$ cat src/rtl/word_sel_pkg.sv
// Shared definitions for the word select mux: mode encodings and round-robin wrap helper.
package word_sel_pkg;

  localparam logic MODE_FIXED = 1'b0;
  localparam logic MODE_RR    = 1'b1;

  // Index following idx in a ring of nch channels.
  function automatic int rr_next(input int idx, input int nch);
    return (idx + 1 >= nch) ? 0 : idx + 1;
  endfunction

endpackage

$ cat src/rtl/word_sel_skid.sv
// One-entry skid plus output register with valid/ready.
// A push while the output is stalled parks the word in the skid slot, which drains first.
module word_sel_skid #(
  parameter int DW = 9
) (
  input  logic          clk,
  input  logic          rst_n,
  input  logic          in_push,
  input  logic [DW-1:0] in_word,
  input  logic          out_ready,
  output logic          out_valid,
  output logic [DW-1:0] out_word,
  output logic          skid_valid
);

  logic          out_valid_q, out_valid_d;
  logic [DW-1:0] out_word_q, out_word_d;
  logic          skid_valid_q, skid_valid_d;
  logic [DW-1:0] skid_word_q, skid_word_d;

  always_comb begin
    out_valid_d  = out_valid_q;
    out_word_d   = out_word_q;
    skid_valid_d = skid_valid_q;
    skid_word_d  = skid_word_q;
    if (!out_valid_q || out_ready) begin
      // Skid word is older than any new push, so it always goes out first.
      if (skid_valid_q) begin
        out_valid_d  = 1'b1;
        out_word_d   = skid_word_q;
        skid_valid_d = 1'b0;
      end else if (in_push) begin
        out_valid_d = 1'b1;
        out_word_d  = in_word;
      end else begin
        out_valid_d = 1'b0;
      end
    end else if (in_push) begin
      skid_valid_d = 1'b1;
      skid_word_d  = in_word;
    end
  end

  always_ff @(posedge clk) begin
    if (!rst_n) begin
      out_valid_q  <= 1'b0;
      out_word_q   <= '0;
      skid_valid_q <= 1'b0;
      skid_word_q  <= '0;
    end else begin
      out_valid_q  <= out_valid_d;
      out_word_q   <= out_word_d;
      skid_valid_q <= skid_valid_d;
      skid_word_q  <= skid_word_d;
    end
  end

  assign out_valid  = out_valid_q;
  assign out_word   = out_word_q;
  assign skid_valid = skid_valid_q;

endmodule

$ cat src/rtl/word_sel_mux.sv
// NCH-to-1 word selector (fixed index or round-robin) feeding a registered skid output.
// Define WORD_SEL_PARITY_EN to add an out_par port carrying even parity of out_data.
module word_sel_mux
  import word_sel_pkg::*;
#(
  parameter int WIDTH = 8,
  parameter int NCH   = 2,
  localparam int SEL_W = $clog2(NCH)
) (
  input  logic                 clk,
  input  logic                 rst_n,
  input  logic [NCH*WIDTH-1:0] in_data,
  input  logic [NCH-1:0]       in_valid,
  output logic [NCH-1:0]       in_ready,
  input  logic                 mode,
  input  logic [SEL_W-1:0]     sel,
  output logic [WIDTH-1:0]     out_data,
  output logic [SEL_W-1:0]     out_chan,
  output logic                 out_valid,
`ifdef WORD_SEL_PARITY_EN
  output logic                 out_par,
`endif
  input  logic                 out_ready
);

`ifdef WORD_SEL_PARITY_EN
  localparam int DW = WIDTH + SEL_W + 1;
`else
  localparam int DW = WIDTH + SEL_W;
`endif

  logic [SEL_W-1:0]   ptr_q, ptr_d;
  logic               grant_any;
  logic [SEL_W-1:0]   grant_idx;
  logic [2*NCH-1:0]   rot;
  logic [NCH-1:0]     rot_low;
  int                 off;
  int                 gi;
  logic               skid_valid;
  logic               xfer;
  logic [WIDTH-1:0]   word;
  logic [DW-1:0]      push_word;
  logic [DW-1:0]      out_word;

  always_comb begin
    grant_any = 1'b0;
    grant_idx = '0;
    off       = 0;
    gi        = 0;
    rot       = {in_valid, in_valid} >> ptr_q;
    rot_low   = rot[NCH-1:0];
    if (mode == MODE_FIXED) begin
      for (int i = 0; i < NCH; i++) begin
        if (sel == SEL_W'(i) && in_valid[i]) begin
          grant_any = 1'b1;
          grant_idx = SEL_W'(i);
        end
      end
    end else begin
      // rot_low[j] is channel (ptr + j) mod NCH; the smallest set j wins.
      for (int j = NCH - 1; j >= 0; j--) begin
        if (rot_low[j]) begin
          grant_any = 1'b1;
          off       = j;
        end
      end
      gi = int'(ptr_q) + off;
      if (gi >= NCH) gi = gi - NCH;
      grant_idx = SEL_W'(gi);
    end
  end

  assign xfer = rst_n & grant_any & ~skid_valid;

  always_comb begin
    in_ready = '0;
    word     = '0;
    for (int i = 0; i < NCH; i++) begin
      if (grant_idx == SEL_W'(i)) begin
        in_ready[i] = xfer;
        word        = in_data[i*WIDTH +: WIDTH];
      end
    end
  end

  always_comb begin
    ptr_d = ptr_q;
    if (xfer && mode == MODE_RR) ptr_d = SEL_W'(rr_next(int'(grant_idx), NCH));
  end

  always_ff @(posedge clk) begin
    if (!rst_n) ptr_q <= '0;
    else        ptr_q <= ptr_d;
  end

`ifdef WORD_SEL_PARITY_EN
  assign push_word = {^word, grant_idx, word};
  assign out_par   = out_word[DW-1];
`else
  assign push_word = {grant_idx, word};
`endif

  word_sel_skid #(.DW(DW)) u_skid (
    .clk        (clk),
    .rst_n      (rst_n),
    .in_push    (xfer),
    .in_word    (push_word),
    .out_ready  (out_ready),
    .out_valid  (out_valid),
    .out_word   (out_word),
    .skid_valid (skid_valid)
  );

  assign out_data = out_word[WIDTH-1:0];
  assign out_chan = out_word[WIDTH +: SEL_W];

endmodule

$ cat config.mk
export PLATFORM = ihp-sg13g2
export DESIGN_NAME = word_sel_mux
export DESIGN_NICKNAME = d
export VERILOG_FILES = /design/src/rtl/word_sel_pkg.sv /design/src/rtl/word_sel_skid.sv /design/src/rtl/word_sel_mux.sv
export SDC_FILE = /design/constraint.sdc
export NUM_CORES = 1
export LEC_CHECK = 0
export BUFFER_PORTS_ARGS = -buffer_cell sg13g2_buf_4
export CELL_PAD_IN_SITES_DETAIL_PLACEMENT = 0
export CELL_PAD_IN_SITES_GLOBAL_PLACEMENT = 1
export CORE_ASPECT_RATIO = 1.2
export CORE_MARGIN = 17
export CORE_UTILIZATION = 47
export CTS_BUF_LIST = sg13g2_buf_4
export CTS_CLUSTER_DIAMETER = 30
export DETAILED_ROUTE_END_ITERATION = 7
export MAX_ROUTING_LAYER = Metal4
export PLACE_DENSITY = 0.92
export SYNTH_ARGS = -nofsm -noshare
export SYNTH_HDL_FRONTEND = slang
export SYNTH_SLANG_ARGS = --single-unit
$ cat constraint.sdc
create_clock -name clk -period 2.2 [get_ports clk]
set_input_delay 0.22 -clock clk [delete_from_list [all_inputs] [get_ports clk]]
set_output_delay 0.22 -clock clk [all_outputs]
set_load 0.03 [all_outputs]
$ cat ihp-sg13g2_excerpts/config.mk
# Some lines of ihp-sg13g2/config.mk
# A value set with ?= is a default, which the design's own settings replace.
export DONT_USE_CELLS += \
sg13g2_lgcp_1 \
sg13g2_sighold \
sg13g2_slgcp_1 \
sg13g2_dfrbp_2
export IO_PLACER_V ?= Metal2
export IO_PLACER_H ?= Metal3
export MIN_ROUTING_LAYER    ?= Metal2
export MAX_ROUTING_LAYER    ?= Metal5
$ cat ihp-sg13g2_excerpts/tech.lef
# Some lines of ihp-sg13g2/lef/sg13g2_tech.lef
LAYER Metal1
  TYPE ROUTING ;
  DIRECTION HORIZONTAL ;
  PITCH 0.42 ;
  WIDTH 0.16 ;
END Metal1
LAYER Metal2
  TYPE ROUTING ;
  DIRECTION VERTICAL ;
  PITCH 0.48 ;
  WIDTH 0.20 ;
END Metal2
LAYER Metal3
  TYPE ROUTING ;
  DIRECTION HORIZONTAL ;
  PITCH 0.42 ;
  WIDTH 0.20 ;
END Metal3
LAYER Metal4
  TYPE ROUTING ;
  DIRECTION VERTICAL ;
  PITCH 0.48 ;
  WIDTH 0.20 ;
END Metal4
LAYER Metal5
  TYPE ROUTING ;
  DIRECTION HORIZONTAL ;
  PITCH 0.42 ;
  WIDTH 0.20 ;
END Metal5
# Some lines of ihp-sg13g2/lef/sg13g2_stdcell.lef
SITE CoreSite
  CLASS CORE ;
  SIZE 0.48 BY 3.78 ;
END CoreSite
$ cat ihp-sg13g2_excerpts/setRC.tcl
# Some lines of ihp-sg13g2/setRC.tcl
# Resistance in kohm and capacitance in pF, per um of wire. Final timing uses extracted values instead.
set_layer_rc -layer Metal2 -resistance 2.53519E-03 -capacitance 1.69121E-04
set_layer_rc -layer Metal3 -resistance 1.54329E-03 -capacitance 1.82832E-04
set_layer_rc -layer Metal4 -resistance 6.31424E-04 -capacitance 1.66454E-04
set_layer_rc -layer Metal5 -resistance 6.84051E-04 -capacitance 8.57431E-05
set_wire_rc -signal -resistance 2.07259E-03 -capacitance 1.73072E-04
set_wire_rc -clock -resistance 2.48603E-03 -capacitance 1.44812E-04
$ cat ihp-sg13g2_excerpts/cells.lib
/* An excerpt, not the whole library; the values are those that the flow read. It holds, for a
   selection of cell families, the type with the most total area after synthesis (run 1). It also
   covers part of the worst setup path after synthesis (run 1). Some of that path's arcs have their
   delay table, with only the index points near the path's slews and loads. Of an arc's conditions,
   only those that set its delay on the path are kept. Other cells, attributes and tables are
   omitted. */
/* ihp-sg13g2/lib/sg13g2_stdcell_typ_1p20V_25C.lib */
library (sg13g2_stdcell_typ_1p20V_25C) {
  delay_model : table_lookup;
  capacitive_load_unit (1,pf);
  leakage_power_unit : "1pW";
  time_unit : "1ns";
  voltage_unit : "1V";
  nom_temperature : 25;
  nom_voltage : 1.2;
  operating_conditions (sg13g2_stdcell_typ_1p20V_25C) {
    process : 1;
    temperature : 25;
    voltage : 1.2;
  }
  lu_table_template (TIMING_DELAY_7x7ds1) {
    variable_1 : input_net_transition;
    variable_2 : total_output_net_capacitance;
  }
  cell (sg13g2_a21o_1) {
    area : 12.7008;
    cell_leakage_power : 158.296;
    pin (X) {
      direction : "output";
      function : "((A1*A2)+B1)";
      timing () {
        related_pin : "A2";
        timing_sense : positive_unate;
        timing_type : combinational;
        when : "!B1";
        cell_fall (TIMING_DELAY_7x7ds1) {
          index_1 ("0.0186, 0.0966");
          index_2 ("0.001, 0.0234");
          values ( \
            "0.100553, 0.165033", \
            "0.131804, 0.196942" \
          );
        }
      }
    }
    pin (A1) {
      direction : "input";
      capacitance : 0.00271758;
    }
    pin (A2) {
      direction : "input";
      capacitance : 0.00280734;
    }
    pin (B1) {
      direction : "input";
      capacitance : 0.00263163;
    }
  }
  cell (sg13g2_a21oi_1) {
    area : 9.072;
    pin (Y) {
      direction : "output";
      function : "!((A1*A2)+B1)";
      timing () {
        related_pin : "A2";
        timing_sense : negative_unate;
        timing_type : combinational;
        cell_fall (TIMING_DELAY_7x7ds1) {
          index_1 ("0.0186, 0.0966");
          index_2 ("0.001, 0.0234");
          values ( \
            "0.0437264, 0.138243", \
            "0.0725252, 0.175583" \
          );
        }
      }
    }
    pin (A1) {
      direction : "input";
      capacitance : 0.00301392;
    }
    pin (A2) {
      direction : "input";
      capacitance : 0.00304949;
    }
    pin (B1) {
      direction : "input";
      capacitance : 0.00287829;
    }
  }
  cell (sg13g2_buf_1) {
    area : 7.2576;
    pin (X) {
      direction : "output";
      function : "A";
      timing () {
        related_pin : "A";
        timing_sense : positive_unate;
        timing_type : combinational;
        cell_fall (TIMING_DELAY_7x7ds1) {
          index_1 ("0.0186, 0.0966, 0.174");
          index_2 ("0.0234, 0.039");
          values ( \
            "0.107891, 0.142774", \
            "0.142136, 0.177085", \
            "0.163464, 0.198522" \
          );
        }
      }
    }
    pin (A) {
      direction : "input";
      capacitance : 0.00226339;
    }
  }
  cell (sg13g2_dfrbpq_1) {
    area : 48.9888;
    cell_leakage_power : 510.516;
    pin (Q) {
      direction : "output";
      function : "IQ";
    }
    pin (CLK) {
      direction : "input";
      capacitance : 0.00276968;
    }
    pin (D) {
      direction : "input";
      capacitance : 0.00141962;
    }
    pin (RESET_B) {
      direction : "input";
      capacitance : 0.00508666;
    }
    ff (IQ,IQN) {
      clear : "RESET_B'";
      clocked_on : "CLK";
      next_state : "D";
    }
  }
  cell (sg13g2_inv_1) {
    area : 5.4432;
    pin (Y) {
      direction : "output";
      function : "!(A)";
      timing () {
        related_pin : "A";
        timing_sense : negative_unate;
        timing_type : combinational;
        cell_rise (TIMING_DELAY_7x7ds1) {
          index_1 ("0.0186, 0.0966");
          index_2 ("0.001, 0.0234");
          values ( \
            "0.0205647, 0.0848969", \
            "0.0398334, 0.127379" \
          );
        }
      }
    }
    pin (A) {
      direction : "input";
      capacitance : 0.00286745;
    }
  }
  cell (sg13g2_mux2_1) {
    area : 18.144;
    cell_leakage_power : 246.339;
    pin (X) {
      direction : "output";
      function : "(!S*A0)+(S*A1)";
    }
    pin (A0) {
      direction : "input";
      capacitance : 0.00278055;
    }
    pin (A1) {
      direction : "input";
      capacitance : 0.00288461;
    }
    pin (S) {
      direction : "input";
      capacitance : 0.00505031;
    }
  }
  cell (sg13g2_nor2b_1) {
    area : 9.072;
    pin (Y) {
      direction : "output";
      function : "!(A+!B_N)";
      timing () {
        related_pin : "A";
        timing_sense : negative_unate;
        timing_type : combinational;
        cell_rise (TIMING_DELAY_7x7ds1) {
          index_1 ("0.0966, 0.174");
          index_2 ("0.0234, 0.039");
          values ( \
            "0.20336, 0.293643", \
            "0.236802, 0.328509" \
          );
        }
      }
    }
    pin (A) {
      direction : "input";
      capacitance : 0.00292348;
    }
    pin (B_N) {
      direction : "input";
      capacitance : 0.00226593;
    }
  }
  cell (sg13g2_o21ai_1) {
    area : 9.072;
    cell_leakage_power : 126.64;
    pin (Y) {
      direction : "output";
      function : "!((A1+A2)*B1)";
    }
    pin (A1) {
      direction : "input";
      capacitance : 0.00337155;
    }
    pin (A2) {
      direction : "input";
      capacitance : 0.0033406;
    }
    pin (B1) {
      direction : "input";
      capacitance : 0.00320963;
    }
  }
}
* The excerpt's cells in the synthesized netlist (run 1) *
instances and area
  cell                           number  total area (sq um)
  dfrbpq_1                       21      1028.8
  mux2_1                         17      308.4
  o21ai_1                        20      181.4
  a21o_1                         10      127.0
  inv_1                          21      114.3
  a21oi_1                        12      108.9
  buf_1                          6       43.5
  nor2b_1                        2       18.1
  types not in the excerpt (16)  41      442.7
  total                          150     2373.2

* Slew, load and delay along the worst setup path after synthesis (run 1) *
OpenSTA, ideal clock, no wires.

start of the path
  kind = in2out
  input arrival = 0.2200 ns

arc by arc
  cell     timing arc  transitions  input transition (ns)  load (pF)  cell delay (ns)  output arrival (ns)
  inv_1    A->Y        fall->rise   0.0000                 0.0126     0.0465           0.2665
  a21oi_1  A2->Y       rise->fall   0.0554                 0.0028     0.0651           0.3316
  a21o_1   A2->X       fall->fall   0.0408                 0.0098     0.1349           0.4665
  buf_1    A->X        fall->fall   0.0473                 0.0390     0.1553           0.6218
  nor2b_1  A->Y        fall->rise   0.1263                 0.0300     0.2546           0.8764

end of the path
  arrival time = 0.8764 ns
  required time = 1.9800 ns
  path slack = 1.1036 ns

==> results.toml, run 1 <==
[sta]
max_freq_mhz = 757
setup_viol = 0
fin_ws_ns = 0.879
rsz0062_at_grt = "false"
clock_skew_ns = 0.00162
finalHoldViolations = 0
max-slew-margin-rel = 0.881
drv_fanout = 0
finalSetupTns_ns = 0
final.min_clock_period_ns = 1.32
period_share = 0.601
slew_violations = 0
tightest_slew_ns = 0.297

[flow_run]
cap_violations = 0

[clock_tree]
cts-root-buf = "buf_4"
cts_tree = "done"
ctsResizeCount = 0
clkLatencyLatePin_ns = 0.19
cts_made_buffers = 5
cts_setup_buffers = 0
h-tree-depth = 2
path_clk_slew_ns = 0.04
cts.sinks = 21
cts_hold_buf = 0
clockBufferDepth = 2

[power]
ir_drop_uv = 2000
power.leakage_nw = 128
p_per_area_nw_per_um2 = 282

[final_layout]
final_area_um2 = 3050
drive_gt1_frac = 0.196
finalNonFillerCells = 214
syn_to_final_growth_pct = 28.6
nNetsFinal = 236
diodes = 0

[synth]
synth_common_cells = "dfrbpq_1 (21), inv_1 (21), o21ai_1 (20)"
synth_seq_area_share = 0.433
synth_top_area_cell = "dfrbpq_1"
yosys_register_bits = 21
synth_cell_types = 24
yosys_warnings = 1
syn_area_um2 = 2370
synth_top_area_frac = 0.433
synthCells = 150
synth.area.top_cells = "dfrbpq_1 (43%), mux2_1 (13%), o21ai_1 (7.6%)"
syn_avg_cell_area_um2 = 15.8
synth_flop_cell = "dfrbpq_1"

[worst_hold_path]
holdPathStages = 2
hold_path_class = "input pin to register"

[drt]
drt_pre_antenna_iters = 4
wire_per_inst_um = 21.6
vias_per_cell = 5.43
routed_wl_mm = 4.62
vias = 1161
drt_iter0_drc = 55
post-route-drc-count = 0
postRouteAntennaNets = 0

[placement]
io_buffer_count = 34
dp_hpwl_mm = 3.65
dpl_cell_area_um2 = 2960
pre_cts_slack_ns = 0.746
dpl.cell_count = 206
gp_congestion = 0.594

[die]
die_h_um = 112
ios = 35
die_x_um = 98.9
initial_core_util = 0.488
coreArea_um2 = 4860
row_count = 20
die_area_um2 = 11100
tap_cells = 0

[worst_setup_path]
crit_arrival_ns = 1.10
end_kind = "output port"
crit_fanout = 8
start_kind = "input pin"
crit_type = "input pin to output port"
reg2reg_depth = 6
required_ns = 1.98

[grt]
grt_antenna_before_repair = 0
grt_overflow = 0
grt_pass1_wl_mm = 7.41
first_global_vias = 1157
grt_max_degree = 9
grtUsageTotal = 0.0868

[status]
status = "finished, final reports clean"
[through the flow]
| step | total power, mW | hold WS [ns] | utilization |
|---|---|---|---|
| floorplan | 0.634 | 0.305 | - |
| global route | 0.898 | 0.187 | 0.628 |
| detailed placement | 0.689 | 0.297 | 0.609 |
| global placement | 0.686 | 0.288 | 0.609 |
| finish | 0.861 | 0.203 | 0.628 |
| CTS | 0.868 | 0.197 | 0.628 |
[report_power, final]
group          switching (mW)  internal, mW
Clock                  0.0902        0.0879
Sequential            0.00624         0.538
Combinational          0.0684        0.0698
[cell type report]
class                      instances  area, µm²
sequential                        21       1030
clock inverter                     3       16.3
clock buffer                       5       72.6
multi-input combinational         97       1090
fill                             271       1810
inverter                          21        114
tie                               21        152
timing repair buffer              46        581
[worst max-delay path, stage by stage]
cell      delay, ns
buf_4          0.08
buf_1          0.15
nand2b_1       0.12
a221oi_1       0.22
nor2b_1        0.18
buf_4          0.13
[cell usage in the layout (no fill, tap or decap), drive strengths merged]
cell / netlist / layout
nor3: 1 / 1
a21o: 10 / 10
inv: 21 / 24
buf: 10 / 51
a221oi: 2 / 2
mux2: 17 / 17
nand2b: 2 / 2
nand4: 8 / 8
nor2b: 2 / 2
tiehi: 1 / 21
o21ai: 20 / 20
a22oi: 1 / 1
dfrbpq: 21 / 21
a21oi: 14 / 14
nand3: 1 / 1
nor2: 4 / 4
and2: 5 / 5
nand2: 10 / 10
[path summary, 6_finish.rpt]
check	end	start	slack [ns]
worst max-delay path	in_ready[1]	rst_n	0.88
worst min-delay path	ptr_q$_SDFFE_PN0P_	rst_n	0.20
worst max register to register	u_skid.skid_word_q[8]$_SDFFE_PN0P_	u_skid.skid_valid$_SDFFE_PP0P_	0.98
worst min register to register	u_skid.out_word[8]$_SDFFE_PN0P_	u_skid.out_word[8]$_SDFFE_PN0P_	0.30
[state kept, by name (all words and copies together) (netlist names)]
signal	flops
u_skid.skid_word_q	9
u_skid.skid_valid	1
u_skid.out_word	9
ptr_q	1
u_skid.out_valid	1
[metal layers]
layer	global-route usage	up-vias	wire, µm
Metal1	-	634	-
Metal2	0.175	507	2710
Metal3	0.0855	20	1810
Metal4	0	0	89
Metal5	-	-	0
[logic make-up (layout without fill, tap and decap cells)]
family	after synthesis	after routing	synth area share
AO/OA/AOI/OAI	47	47	0.205
AND/OR/NAND/NOR	33	33	0.123
buffers and inverters	31	75	0.106
flip-flops	21	21	0.433
multiplexers	17	17	0.130
other	1	21	0.00306
(Power assumes the default switching activity.)
==> run 2: changes to the inputs <==
--- a/config.mk
+++ b/config.mk
@@ -10,12 +10,12 @@
 export CELL_PAD_IN_SITES_GLOBAL_PLACEMENT = 1
 export CORE_ASPECT_RATIO = 1.2
 export CORE_MARGIN = 17
-export CORE_UTILIZATION = 47
+export CORE_UTILIZATION = 43
 export CTS_BUF_LIST = sg13g2_buf_4
 export CTS_CLUSTER_DIAMETER = 30
 export DETAILED_ROUTE_END_ITERATION = 7
 export MAX_ROUTING_LAYER = Metal4
-export PLACE_DENSITY = 0.92
+export PLACE_DENSITY = 0.85
 export SYNTH_ARGS = -nofsm -noshare
 export SYNTH_HDL_FRONTEND = slang
 export SYNTH_SLANG_ARGS = --single-unit
==> constraint.sdc (replaced) <==
create_clock -name clk -period 1.22 [get_ports clk]
set_input_delay 0.122 -clock clk [delete_from_list [all_inputs] [get_ports clk]]
set_output_delay 0.122 -clock clk [all_outputs]
set_load 0.03 [all_outputs]
==> run 2 against run 1 <==
Flip-flop and latch count did not move. Register-to-register slack got worse by 0.86 ns. Sequential share of layout area fell by 0.97 points. Highest routed layer unchanged. Combinational power rose by 93%. Worst setup slack got worse by 0.79 ns. Critical path depth fell by 1.
==> results.toml, run 2 (synthesis results as in run 1) <==
[status]
status = "finished, final reports clean"

[clock_tree]
cts_tree = "done"
clockBufferDepth = 2
cts.sinks = 21
clkLatencyLatePin_ns = 0.19
cts-root-buf = "buf_4"
cts_made_buffers = 5
path_clk_slew_ns = 0.04
cts_hold_buf = 0
h-tree-depth = 2

[final_layout]
syn_to_final_growth_pct = 32.6
fill_cells = 299
diodes = 0
final_area_um2 = 3150
final_common_cell = "buf_4"
drive_gt1_frac = 0.225
mostFrequentLayoutCells = "buf_4 (41), inv_1 (24), tiehi (21), o21ai_1 (20), dfrbpq_1 (20)"
nNetsFinal = 240

[worst_setup_path]
crit_fanout = 6
required_ns = 1.10
crit_arrival_ns = 1.01
cp_slowest_cell = "dfrbpq_2"
path_cells = "nand2b_1 > a221oi_1 > buf_2 > nor2b_1 > buf_4"
start_kind = "register"
crit_type = "register to output port"
end_kind = "output port"
slowest_delay_ns = 0.21

[die]
coreArea_um2 = 5330
ios = 35
die_x_um = 102
die_h_um = 115
row_count = 21
tap_cells = 0
die_area_um2 = 11700
initial_core_util = 0.445

[grt]
grt_max_degree = 9
grt_overflow = 0
first_global_vias = 1161
grtUsageTotal = 0.0759
grt_pass1_wl_mm = 7.08
grt_antenna_before_repair = 0

[flow_run]
cap_violations = 0

[sta]
period_share = 0.925
whs_ns = 0.188
slew_violations = 0
final.min_clock_period_ns = 1.13
drv_fanout = 0
tightest_slew_ns = 0.230
max-slew-margin-rel = 0.908
clock_skew_ns = 0.00118
setup_viol = 0
finalHoldViolations = 0
rsz0062_at_grt = "false"
max_freq_mhz = 886
finalSetupTns_ns = 0

[placement]
io_buffer_count = 34
dpl_cell_area_um2 = 3020
gp_congestion = 0.611
dp_hpwl_mm = 3.55

[power]
ir_drop_uv = 4150
power.leakage_nw = 156
p_per_area_nw_per_um2 = 498

[drt]
post-route-drc-count = 0
postRouteAntennaNets = 0
wire_per_inst_um = 20.5
drt_pre_antenna_iters = 4
drt_iter0_drc = 71
routed_wl_mm = 4.47
vias_per_cell = 5.23
vias = 1141

[worst_hold_path]
hold_path_class = "input pin to register"
-- run 2: changes by cell type in the layout (fill, tap and decap cells not counted), sizes merged --
cell / previous run / this run
buf: 51 / 55
-- run 2: area by class of cell --
cell class | instances | area [µm²] | share of cell area
Multi-Input combinational cell | 97 | 1090 | 0.345
Sequential cell | 21 | 1030 | 0.327
Timing Repair Buffer | 50 | 675 | 0.214
Tie cell | 21 | 152 | 0.0484
Inverter | 21 | 114 | 0.0363
Clock buffer | 5 | 72.6 | 0.0231
Clock inverter | 3 | 16.3 | 0.00519
-- run 2: critical path: cells and delay by family, from the launching register on --
family          cells  cell delay (ns)
flops               1             0.21
buf+inv             2             0.27
simple gates        2             0.22
compound gates      1             0.13
-- run 2: final timing paths --
path / from / slack [ns] / to / cells past startpoint
setup / recovery: u_skid.skid_valid$_SDFFE_PP0P_ / 0.09 / in_ready[1] / 5
hold / removal: in_data[7] / 0.19 / u_skid.skid_word_q[7]$_SDFFE_PN0P_ / 4
setup reg to reg: u_skid.skid_valid$_SDFFE_PP0P_ / 0.12 / u_skid.skid_word_q[3]$_SDFFE_PN0P_ / 7
hold reg to reg: u_skid.out_word[8]$_SDFFE_PN0P_ / 0.32 / u_skid.out_word[8]$_SDFFE_PN0P_ / 2
-- run 2: per-stage QoR --
step | utilization | cells | total power [mW] | setup WS (ns)
finish | 0.590 | 218 | 1.57 | 0.0919
global route | 0.590 | 218 | 1.62 | 0.00770
CTS | 0.582 | 215 | 1.57 | 0.0238
detailed placement | 0.566 | 207 | 1.25 | 0.0340
global placement | 0.566 | 207 | 1.25 | 0.0862
floorplan | - | 170 | 1.14 | 0.211
-- run 2: where the power goes --
part           internal (mW)  switching, mW
Combinational          0.142          0.125
Clock                  0.158          0.159
Sequential             0.970         0.0115
Total                   1.27          0.296
-- run 2: per-layer routing --
layer / GRT usage / up-vias / routed length, µm
Metal2: 0.147 / 486 / 2610
Metal5: - / - / 0
Metal1: - / 647 / -
Metal3: 0.0791 / 8 / 1820
Metal4: 0.000828 / 0 / 44
-- run 2: timing repair --
action | 4_1_cts | 5_1_grt
endpoints found under the setup margin | 0 | 10
gates resized for setup | 0 | 2
setup buffers | 0 | 3
==> run 3: changes to the inputs <==
--- a/config.mk
+++ b/config.mk
@@ -8,7 +8,6 @@
 export BUFFER_PORTS_ARGS = -buffer_cell sg13g2_buf_4
 export CELL_PAD_IN_SITES_DETAIL_PLACEMENT = 0
 export CELL_PAD_IN_SITES_GLOBAL_PLACEMENT = 1
-export CORE_ASPECT_RATIO = 1.2
 export CORE_MARGIN = 17
 export CORE_UTILIZATION = 43
 export CTS_BUF_LIST = sg13g2_buf_4
==> run 3 against run 2 <==
Sequential power is essentially flat. Final area shrank 1.4%. Combinational power shrank 3%. Largest power group unchanged.
==> results.toml, run 3 (synthesis results as in run 1) <==
[clock_tree]
cts_made_buffers = 5
cts-root-buf = "buf_4"
path_clk_slew_ns = 0.05
clockBufferDepth = 2
cts_hold_buf = 0
cts_tree = "done"
h-tree-depth = 2
clkLatencyLatePin_ns = 0.19
cts.sinks = 21

[grt]
first_global_vias = 1248
grt_overflow = 0
grt_pass1_wl_mm = 7.96
grtUsageTotal = 0.0834
grt_max_degree = 9
grt_antenna_before_repair = 0

[sta]
setup_viol = 0
finalSetupTns_ns = 0
max-slew-margin-rel = 0.918
rsz0062_at_grt = "false"
fin_ws_ns = 0.100
tightest_slew_ns = 0.206
period_share = 0.918
whs_ns = 0.108
max_freq_mhz = 893
final.min_clock_period_ns = 1.12
clock_skew_ns = 0.00447
slew_violations = 0
finalHoldViolations = 0
drv_fanout = 0

[die]
coreArea_um2 = 5310
row_count = 19
die_area_um2 = 11700
die_x_um = 108
initial_core_util = 0.447
die_h_um = 108
tap_cells = 0
ios = 35

[worst_setup_path]
crit_type = "register to register"
crit_fanout = 6
crit_arrival_ns = 1.19
end_kind = "register"
r2r_slack_ns = 0.10
start_kind = "register"
required_ns = 1.29

[drt]
wl_metal4_um = 141
wire_per_inst_um = 21.8
postRouteAntennaNets = 0
wl_metal2_mm = 2.83
drt_pre_antenna_iters = 4
metal3_wirelength_mm = 1.79
post-route-drc-count = 0
vias_per_cell = 5.49
drt_iter0_drc = 85
vias = 1202
routed_wl_mm = 4.77

[final_layout]
syn_to_final_growth_pct = 30.8
final_common_cell = "buf_4"
drive_gt1_frac = 0.215
final_area_um2 = 3100
mostFrequentLayoutCells = "buf_4 (40), inv_1 (24), tiehi (21), o21ai_1 (20), dfrbpq_1 (20)"
finalNonFillerCells = 219
fin_util = 0.585
diodes = 0
nNetsFinal = 241

[placement]
pre_cts_slack_ns = 0.0381
dp_hpwl_mm = 3.82
gp_congestion = 0.584
io_buffer_count = 34
dpl_cell_area_um2 = 2980
dpl.cell_count = 207

[power]
power.leakage_nw = 155
seqPwrFrac = 0.629
p_sw_uw = 299
p_per_area_nw_per_um2 = 503
p_sw_frac = 0.192
total_power_mw = 1.56
internal-power_mw = 1.26
ir_drop_uv = 3690
combinationalPowerShare = 0.166
pwr-share-clk = 0.205

[flow_run]
cap_violations = 0

[worst_hold_path]
hold_path_class = "input pin to register"

[status]
status = "finished, final reports clean"
## run 3: path summary, 6_finish.rpt
path                                           to  cells after the start                             from
hold / removal      u_skid.out_valid$_SDFFE_PN0P_                      3                            rst_n
setup / recovery               ptr_q$_SDFFE_PN0P_                      8   u_skid.skid_valid$_SDFFE_PP0P_
setup reg to reg               ptr_q$_SDFFE_PN0P_                      8   u_skid.skid_valid$_SDFFE_PP0P_
hold reg to reg   u_skid.out_word[8]$_SDFFE_PN0P_                      2  u_skid.out_word[8]$_SDFFE_PN0P_
## run 3: power by group through the flow
| stage | logic (mW) | registers (mW) | clock network (mW) |
|---|---|---|---|
| after global placement | 0.248 | 0.993 | 0 |
| after CTS | 0.257 | 0.981 | 0.335 |
| final | 0.259 | 0.981 | 0.320 |
| after floorplan | 0.132 | 1.01 | 0 |
| after global routing | 0.284 | 0.982 | 0.358 |
| after detailed placement | 0.254 | 0.993 | 0 |
## run 3: cell type report
cell class | count | area [µm²]
Clock buffer | 5 | 72.6
Tie cell | 21 | 152
Fill cell | 297 | 2200
Clock inverter | 3 | 16.3
Inverter | 21 | 114
Multi-Input combinational cell | 97 | 1090
Timing Repair Buffer | 51 | 628
Sequential cell | 21 | 1030
## run 3: per-layer routing
metal	global-route usage	up-vias	share of wire
Metal5	-	-	0
Metal4	0	0	0.030
Metal3	0.0800	31	0.38
Metal1	-	645	-
Metal2	0.172	526	0.59
## run 3: critical path: stages (launching register included)
cell and delay (ns):
dfrbpq_2 0.21, nand2b_1 0.10, a221oi_1 0.13, buf_2 0.14
buf_1 0.07, buf_1 0.07, nand2_1 0.06, mux2_1 0.14
and2_1 0.09
## run 3: repair_timing
| action | in CTS | in global routing |
|---|---|---|
| gates resized for setup | 1 | 2 |
| endpoints found under the setup margin | 1 | 14 |
| cloned | 0 | 0 |
| setup buffers | 2 | 2 |
